--- config.mk ---
export PLATFORM = asap7
export DESIGN_NAME = elastic_skid_fifo
export DESIGN_NICKNAME = d
export VERILOG_FILES = /design/src/rtl/elastic_skid_fifo.sv
export SDC_FILE = /design/constraint.sdc
export NUM_CORES = 1
export LEC_CHECK = 0
export BUFFER_PORTS_ARGS = -buffer_cell BUFx3_ASAP7_75t_R
export CORE_MARGIN = 1
export CORE_UTILIZATION = 30
export CORNER = BC
export CTS_CLUSTER_SIZE = 10
export DETAILED_ROUTE_END_ITERATION = 16
export GPL_TIMING_DRIVEN = 0
export SLEW_MARGIN = 20
export SYNTH_ARGS = -nofsm -noshare
export SYNTH_HDL_FRONTEND = slang
export SYNTH_SLANG_ARGS = --single-unit
--- constraint.sdc ---
# times in ps, capacitances in fF
create_clock -name clk -period 690 [get_ports clk]
set_clock_uncertainty 10 [all_clocks]
set_input_delay 69 -clock clk [delete_from_list [all_inputs] [get_ports clk]]
set_output_delay 69 -clock clk [all_outputs]
set_load 1 [all_outputs]
--- src/rtl/elastic_skid_fifo.sv ---
// elastic_skid_fifo: DEPTH-entry valid/ready elastic buffer with either a
// zero-latency bypass when empty (REG_OUT=0) or a fully registered output (REG_OUT=1).
module elastic_skid_fifo #(
   parameter int DWIDTH    = 8,
   parameter int DEPTH     = 4,
   parameter int REG_OUT   = 0,
   parameter int AF_THRESH = DEPTH - 1
) (
   input  logic                       clk,
   input  logic                       rst,
   input  logic                       i_flush,
   input  logic [DWIDTH-1:0]          i_data,
   input  logic                       i_valid,
   output logic                       o_ready,
   output logic [DWIDTH-1:0]          o_data,
   output logic                       o_valid,
   input  logic                       i_ready,
   output logic [$clog2(DEPTH+1)-1:0] o_count,
   output logic                       o_empty,
   output logic                       o_full,
   output logic                       o_almost_full
);
   localparam int AW = $clog2(DEPTH);
   localparam int CW = $clog2(DEPTH + 1);
   localparam logic [CW-1:0] DEPTH_C = CW'(DEPTH);
   localparam logic [CW-1:0] AF_C    = CW'(AF_THRESH);

   logic [DWIDTH-1:0] mem_r [DEPTH];
   logic [AW-1:0]     wr_ptr_r;
   logic [AW-1:0]     rd_ptr_r;
   logic [CW-1:0]     count_r;
   logic              empty_s;
   logic              full_s;
   logic              bypass_s;
   logic              push_s;
   logic              pop_s;

   // Status decode, output mux and transfer qualification from registered state.
   always_comb begin
      empty_s       = (count_r == {CW{1'b0}});
      full_s        = (count_r == DEPTH_C);
      o_count       = count_r;
      o_empty       = empty_s;
      o_full        = full_s;
      o_almost_full = (count_r >= AF_C);
      o_ready       = !full_s;
      if ((REG_OUT == 0) && empty_s) begin
         o_valid = i_valid;
         o_data  = i_data;
      end else begin
         o_valid = !empty_s;
         o_data  = mem_r[rd_ptr_r];
      end
      // A word only bypasses storage when nothing older is waiting ahead of it.
      bypass_s = (REG_OUT == 0) && empty_s && i_valid && i_ready;
      push_s   = i_valid && !full_s && !bypass_s;
      pop_s    = !empty_s && i_ready;
   end

   // Storage, pointers and occupancy; flush outranks any same-cycle push or pop.
   always_ff @(posedge clk) begin
      if (rst) begin
         wr_ptr_r <= {AW{1'b0}};
         rd_ptr_r <= {AW{1'b0}};
         count_r  <= {CW{1'b0}};
         for (int i = 0; i < DEPTH; i++) begin
            mem_r[i] <= {DWIDTH{1'b0}};
         end
      end else if (i_flush) begin
         wr_ptr_r <= {AW{1'b0}};
         rd_ptr_r <= {AW{1'b0}};
         count_r  <= {CW{1'b0}};
      end else begin
         if (push_s) begin
            mem_r[wr_ptr_r] <= i_data;
            wr_ptr_r        <= wr_ptr_r + AW'(1);
         end
         if (pop_s) begin
            rd_ptr_r <= rd_ptr_r + AW'(1);
         end
         count_r <= count_r + CW'(push_s) - CW'(pop_s);
      end
   end
endmodule

# After elaboration in Yosys (flattened, before gate mapping)
# Memory sizes are Yosys's and may differ from the RTL's. A register that Yosys moved wholly into a read port is not among the register bits.
# Cells that the tools add are included.
dict set report op_classes {
  addsub 4
  order_cmp 1
  n_eq_ne 1
  muxes 13
  reduce_logical 11
}
# operator count
set ops {}
lappend ops {{2-to-1 mux 8 bit} 2}
lappend ops {{2-to-1 mux 1 bit} 8}
lappend ops {{OR reduction 8 bit} 1}
lappend ops {{2-to-1 mux 2 bit} 3}
lappend ops {{logical AND 1 bit} 5}
lappend ops {{adder 2 x 1 -> 2 bit, second input constant} 2}
lappend ops {{adder 3 x 1 -> 3 bit} 1}
lappend ops {{== test 3 bit, second input constant} 1}
lappend ops {{greater-or-equal comparator 3 x 2 -> 1 bit, second input constant} 1}
lappend ops {{zero test 1 bit} 3}
lappend ops {{zero test 3 bit} 1}
lappend ops {{subtractor 3 x 1 -> 3 bit} 1}
lappend ops {{OR reduction 2 bit} 1}
dict set report word_totals {
  register_bits 7
  mem_bits_rw 32
  input_bits 13
  out_inout_bits 16
  wordCells 34
  n_memories 1
}
# name words word_bits rd rd_clocked_by_memory_dff wr line_no
set memory_table {}
lappend memory_table {mem_r 4 8 1 1 4 28} ;# logic [DWIDTH-1:0] mem_r [DEPTH];

# Logic depth before layout (Yosys ltp)
# Gate-level depths: netlist of run 1.
dict set report logic_depth {
  ltp_word 11
  ltp_mapped 8
  mapped_depth_nobuf 7
}

# Worst setup path after synthesis of run 1
# Ideal clock, no wire load.
dict set report synth_path {
  kind {reg2reg}
  start {register count_r[1], in the netlist o_count[1]}
  end {register count_r[2], in the netlist o_count[2]}
  setup_ps 15.0
  arrival_ps 209.6
  t_required_ps 665.0
  slack_ps 455.4
  stages_incl_launch_ff 9
  n_path_buf 1
  period_less_slack_ps 234.6
  cell_sequence {DFFHQNx1 > NAND2x1 > OR2x2 > BUFx2 > AO21x1 > FAx1 > XNOR2x2 > XNOR2x2 > AND2x2}
}
dict set report synth_between {
  word_cells_on_any_way 12
  cone_classes {add/sub: 2; eq/ne: 1; reduce/logical: 9}
}
# item line_no
set synth_lines {}
lappend synth_lines {{start, declared} 31} ;# logic [CW-1:0] count_r;
lappend synth_lines {{start signal, assigned} 65} ;# count_r <= {CW{1'b0}};
lappend synth_lines {{start signal, assigned} 72} ;# count_r <= {CW{1'b0}};
lappend synth_lines {{start signal, assigned} 81} ;# count_r <= count_r + CW'(push_s) - CW'(pop_s);
lappend synth_lines {{== test 3 bit} 41} ;# full_s = (count_r == DEPTH_C);
lappend synth_lines {{zero test 1 bit} n/a}
lappend synth_lines {{named net o_ready} 14} ;# output logic o_ready,
lappend synth_lines {{logical AND 1 bit (2 in a row)} 56} ;# push_s = i_valid && !full_s && !bypass_s;
lappend synth_lines {{adder 3 x 1 -> 3 bit} 81}
lappend synth_lines {{subtractor 3 x 1 -> 3 bit} 81}
# The timed path passes the listed nets, and every way through them passes these cells.
# A chain may end at the register's enable or synchronous reset.

# Worst setup path in the final report of run 1
dict set report layout_path {
  start {register count_r[1], in the netlist o_count[1]}
  end {output port o_data[6]}
}
dict set report layout_between {
  elab_chain_cells 2
}
# item line_no
set layout_lines {}
lappend layout_lines {{zero test 3 bit} 40} ;# empty_s = (count_r == {CW{1'b0}});
lappend layout_lines {{2-to-1 mux 8 bit} 47} ;# if ((REG_OUT == 0) && empty_s) begin
lappend layout_lines {{end, declared} 15} ;# output logic [DWIDTH-1:0] o_data,
# No other way between the ends.

==> metrics.yaml, run 1 <==
synth:
  synth_comb_area_leader: "simple AND/OR/NAND/NOR gates"
  yosys-top-cells-area: "DFFHQNx1 (34%), NOR2x1 (6.6%), OA211x2 (5.4%)"
  ys_seq_area_frac: 0.3445
  yosys.area.top_type_share: 0.3445
  synthFlopType: "DFFHQNx1"
  async_flop_share: 0
  yosys.area_share.simple: 0.3235
  synthAdderAreaFrac: 0.005882
  yosys.area.top_type: "DFFHQNx1"
  synthXorXnorAreaFrac: 0.02311
  syn_nets: 301
  ys_ff_latch: 41
  synth_compound_area_frac: 0.2017
  synthCells: 287
  syn_area_um2: 34.70
  ys_types: 31
  syn_avg_cell_area_um2: 0.1209
  yosys_warnings: 1
clock_network:
  cts_sinks: 41
  cts-root-buf: "BUFx4"
  cts_made_buffers: 5
  clockBufferDepth: 2
  hold_buffers: 0
  cts.clk_slew.worst_paths_ps: 17
  cts_setup_buffers: 0
  cts_max_level: 2
  insertion_delay_ps: 41
  cts_resized: 0
  cts_tree: "built"
global_route:
  grt_pass1_vias: 2509
  grt_use_total: 0.05818
  gr-total-overflow: 0
  grt_pass1_wl_mm: 1.236
  grt_max_degree: 13
placed_design:
  port_buffers: 25
  gp_congestion: 0.5560
  dp_hpwl_um: 560.4
worst_setup_path:
  cp-start-kind: "register"
  crit_path_max_incr_delay_ps: 61
  cp-end-kind: "output pin"
  crit_type: "register to output pin"
  crit_required_ps: 611
  cp_cell_sequence: "NAND3x2, INVx1, BUFx3, OR3x1, OA21x2, BUFx3"
  cpMostUsedCell: "BUFx3"
  crit_path_max_fanout: 10
  timing.critical_path.slowest_stage_cell: "DFFHQNx1"
  cp.arrival_ps: 227
sta:
  tns_ps: 0
  setup_viol: 0
  period_share: 0.4432
  maxSlewHeadroom: 0.8057
  finalCriticalPeriod_ps: 305.8
  worst_slew_pin_slew_ps: 62.18
  final_max_slew_viol_count: 0
  rsz0062_at_grt: "no"
  hold_violations: 0
  fmax_mhz: 3270
drt:
  wl_per_cell_um: 1.899
  drc: 0
  vias_per_cell: 6.582
  first_iter_violations: 57
  antenna_left: 0
  wl_um: 754
  first_pass_iters: 2
  via_count: 2613
floorplan:
  core_area_um2: 112.6
  io_pins: 29
  die_h_um: 12.75
  rows: 39
  die_area_um2: 162.7
  start_util: 0.3082
  fp.dieW_um: 12.75
outcome:
  status: "completed"
cells_and_area:
  final_common_cell: "DFFHQNx1"
  drive_gt1_frac: 0.3730
  final_nets: 333
  layout_common_cells: "DFFHQNx1 (41), INVx1 (36), BUFx3 (32)"
  area.growth.synth_to_final_pct: 15.21
  antenna_cells: 0
min_path:
  hold_path.class: "register to register"
power:
  power.density_nw_per_um2: 4856
  vdd_drop_max_mv: 1.787
  p_leak_nw: 25.98
  p_total_uw: 194.1
flow_run:
  max_cap_violations: 0
## sequential cells by signal, indices dropped and copies added (netlist names), named ones only
| register | flops |
|---|---|
| mem_r | 32 |
| wr_ptr_r | 2 |
| rd_ptr_r | 2 |
| o_count | 3 |
## per-stage QoR
stage          utilization  std cells  cell area, um2  worst slack (ps)  hold slack, ps
6_report            0.3551        397           39.98             384.2           37.61
5_1_grt             0.3551        397           39.98             373.1           37.22
4_1_cts             0.3551        397           39.98             384.1           36.83
3_5_place_dp        0.3478        390           39.16             431.5           37.08
3_3_place_gp        0.3478        390           39.16             431.3           36.49
2_1_floorplan            -        287           34.70             455.4           34.81
## cells by family (layout without fill, tap and decap cells)
| logic type | count (synthesis) | count (layout) |
|---|---|---|
| AND/OR/NAND/NOR | 117 | 117 |
| AO/OA/AOI/OAI | 64 | 64 |
| flip-flops | 41 | 41 |
| XOR/XNOR | 5 | 5 |
| adder cells (fa/ha/maj) | 1 | 1 |
| buffers and inverters | 59 | 91 |
## Yosys cell counts, types with 2 or more instances
cell and number:
AO21x1 13, OAI22x1 8, OA21x2 16, XNOR2x2 3
AO21x2 8, OR3x1 13, XOR2x2 2, NOR2x1 26
BUFx2 13, DFFHQNx1 41, INVx1 36, OA211x2 16
OR4x1 17, AND4x1 16, OR2x2 10, NAND2x1 20
BUFx6f 2, AND3x1 4, AND2x2 4, BUFx3 7
AOI21x1 2
## worst max-delay path, delay by kind of cell (launching register included)
| kind | cells | cell delay (ps) |
|---|---|---|
| buffers and inverters | 3 | 49 |
| DFF | 1 | 61 |
| and+or+nand+nor | 2 | 58 |
| AOI/OAI and AO/OA | 1 | 14 |
## final cells by class
class / count / area (um2)
fillers: 552 / 72.61
multi-input cells: 187 / 19.23
flip-flops and latches: 41 / 11.96
well taps: 78 / 2.274
repair buffers: 25 / 2.187
plain buffers: 22 / 1.852
inverters: 37 / 1.662
clock buffers: 6 / 0.7436
clock inverters: 1 / 0.07290
## worst paths after layout
check                   start           to  slack [ps]  cells past startpoint
setup / recovery   o_count[1]    o_data[6]         384                      6
hold / removal    rd_ptr_r[0]  rd_ptr_r[0]          38                      2
setup reg to reg   o_count[1]   o_count[2]         451                      8
hold reg to reg   rd_ptr_r[0]  rd_ptr_r[0]          38                      2
## where the power goes
part,switching (mW),internal [mW]
logic,0.0213,0.0213
clock network,0.0300,0.0280
registers,0.00176,0.0918
## layer usage
layer,vias up,part of all wire,wire (um),global-route usage
M1,1043,-,-,-
M6,0,0,0,0
M3,141,0.47,353,0.1149
M5,0,0.017,13,0.01079
M4,12,0.089,67,0.01797
M7,-,0,0,0
M2,1417,0.42,319,0.1397
No activity file was read; power rests on OpenSTA's default activity.
==> run 2: changes to the inputs <==
- clock period: 690 -> 310 ps (I/O delays scaled with it)
==> run 2 against run 1 <==
Worst setup slack worse by 340 ps. Cell count is 0.50% higher. Clock power is 120% higher. Final area is 0.36% higher. Total power is 120% higher. Die area stayed put. First-iteration DRC count is 7.0% higher. Combinational power is 120% higher. Register-to-register slack worse by 380 ps. Critical path type unchanged.
==> metrics.yaml, run 2 (synthesis gave the netlist of run 1 again) <==
placed_design:
  dp_hpwl_um: 560.4  # unchanged
  gp_congestion: 0.5560  # unchanged
  port_buffers: 25  # unchanged
floorplan:
  core_area_um2: 112.6  # unchanged
  die_h_um: 12.75  # unchanged
  fp.dieW_um: 12.75  # unchanged
  rows: 39  # unchanged
  io_pins: 29  # unchanged
  die_area_um2: 162.7  # unchanged
  start_util: 0.3082  # unchanged
clock_network:
  cts.clk_slew.worst_paths_ps: 18  # about the same
  cts_tree: "built"
  insertion_delay_ps: 41  # about the same
  cts_made_buffers: 5  # unchanged
  cts_setup_buffers: 0  # unchanged
  cts_max_level: 2  # unchanged
  cts_sinks: 41  # unchanged
  cts_resized: 0  # unchanged
  cts-root-buf: "BUFx4"
  hold_buffers: 1  # +1
  clockBufferDepth: 2  # unchanged
cells_and_area:
  drive_gt1_frac: 0.3769  # +0.003906
  final_common_cell: "DFFHQNx1"
  antenna_cells: 0  # unchanged
  final_nets: 335  # +0.60%
  largest_register_ffs: 32  # unchanged
  area.growth.synth_to_final_pct: 15.63
  layout_common_cells: "DFFHQNx1 (41), INVx1 (36), BUFx3 (32)"
  largest_register: "mem_r"
sta:
  rsz0062_at_grt: "no"
  hold_violations: 0  # unchanged
  setup_viol: 0  # unchanged
  period_share: 0.8631
  tns_ps: 0  # unchanged
  finalCriticalPeriod_ps: 267.6
  fmax_mhz: 3738
  maxSlewHeadroom: 0.8057  # unchanged
  worst_slew_pin_slew_ps: 62.18  # -0.00003052 ps
  final_max_slew_viol_count: 0  # unchanged
worst_setup_path:
  critPathBufInv: 3  # unchanged
  timing.critical_path.slowest_stage_cell: "DFFHQNx1"
  timing.rr.end: "o_count[2]"
  crit_type: "register to output pin"
  critical-path-top-delay-family: "flip-flops"
  cpMostUsedCell: "BUFx3"
  cp.arrival_ps: 227  # about the same
  crit_path_max_incr_delay_ps: 61  # about the same
  r2r-start: "o_count[1]"
  rr_worst_depth: 8  # unchanged
  cp_cell_sequence: "NAND3x2, INVx1, BUFx3, OR3x1, OA21x2, BUFx3"
  reg2reg_setup_slack_ps: 71  # -380 ps
  cp-start-kind: "register"
  cp-end-kind: "output pin"
  crit_path_max_fanout: 10  # unchanged
  crit_required_ps: 269  # -342 ps
flow_run:
  max_cap_violations: 0  # unchanged
global_route:
  grt_pass1_wl_mm: 1.236  # unchanged
  grt_use_total: 0.05818  # unchanged
  grt_pass1_vias: 2514  # +0.20%
  gr-total-overflow: 0  # unchanged
  grt_max_degree: 13  # unchanged
drt:
  wl_per_cell_um: 1.897  # -0.11%
  first_iter_violations: 61  # +7.0%
  wl_um: 757  # +0.40%
  drc: 0  # unchanged
  vias_per_cell: 6.554  # -0.43%
  antenna_left: 0  # unchanged
  via_count: 2615  # +0.077%
  first_pass_iters: 3  # +1
power:
  power.density_nw_per_um2: 10790  # +120%
  p_total_uw: 432.8  # +120%
  vdd_drop_max_mv: 3.985  # +120%
  p_leak_nw: 26.07  # +0.33%
min_path:
  hold_path.class: "input port to register"
  hold_depth: 4  # +2
  min_to: "mem_r[3][4]"
  min_from: "i_data[4]"
outcome:
  status: "completed"
run 2: cell types whose count changed in the layout (fill, tap and decap cells not counted):
cell and delta:
BUFx2 +2
run 2: area by class of cell:
cell class                      instances  area (um2)
Multi-Input combinational cell        187       19.23
Timing Repair Buffer                   27       2.333
Clock inverter                          1     0.07290
Clock buffer                            6      0.7436
Sequential cell                        41       11.96
Fill cell                             551       72.46
Tap cell                               78       2.274
Inverter                               37       1.662
Buffer                                 22       1.852
run 2: worst max-delay path by stage:
stage / start / to / slack [ps] / cells past startpoint
2_1_floorplan: o_count[1] / o_count[2] / 75 / 8
3_3_place_gp: o_count[1] / o_count[2] / 67 / 8
3_5_place_dp: o_count[1] / o_count[2] / 67 / 8
4_1_cts: o_count[1] / o_data[6] / 42 / 6
5_1_grt: o_count[1] / o_data[1] / 31 / 6
6_report: o_count[1] / o_data[6] / 42 / 6
run 2: metrics by stage:
| stage | cells | setup WS (ps) | cell area, um2 | hold WS, ps | util |
|---|---|---|---|---|---|
| floorplan | 287 | 75.39 | 34.70 | 30.29 | - |
| global placement | 390 | 67.09 | 39.16 | 36.49 | 0.3478 |
| detailed placement | 390 | 67.40 | 39.16 | 37.08 | 0.3478 |
| CTS | 398 | 42.13 | 40.05 | 1.095 | 0.3557 |
| global route | 399 | 31.12 | 40.12 | 0.1585 | 0.3564 |
| finish | 399 | 42.45 | 40.12 | 1.586 | 0.3564 |
run 2: power by group:
group | switching, mW | leakage (nW) | internal (mW) | total (mW)
logic | 0.0477 | 18.7 | 0.0478 | 0.0955
registers | 0.00393 | 6.75 | 0.204 | 0.208
clock network | 0.0669 | 0.658 | 0.0622 | 0.129
total | 0.119 | 26.1 | 0.314 | 0.433
run 2: tightest hold or removal path, stage by stage:
cell,delay [ps]
BUFx3,13
INVx1,6
OR4x1,11
OAI22x1,6
run 2: metal layers:
| metal | up-vias | wire length, um | share of wire | GRT usage |
|---|---|---|---|---|
| M7 | - | 0 | 0 | 0 |
| M2 | 1437 | 325 | 0.43 | 0.1397 |
| M1 | 1047 | - | - | - |
| M3 | 119 | 358 | 0.47 | 0.1149 |
| M4 | 12 | 60 | 0.079 | 0.01797 |
| M6 | 0 | 0 | 0 | 0 |
| M5 | 0 | 13 | 0.017 | 0.01079 |
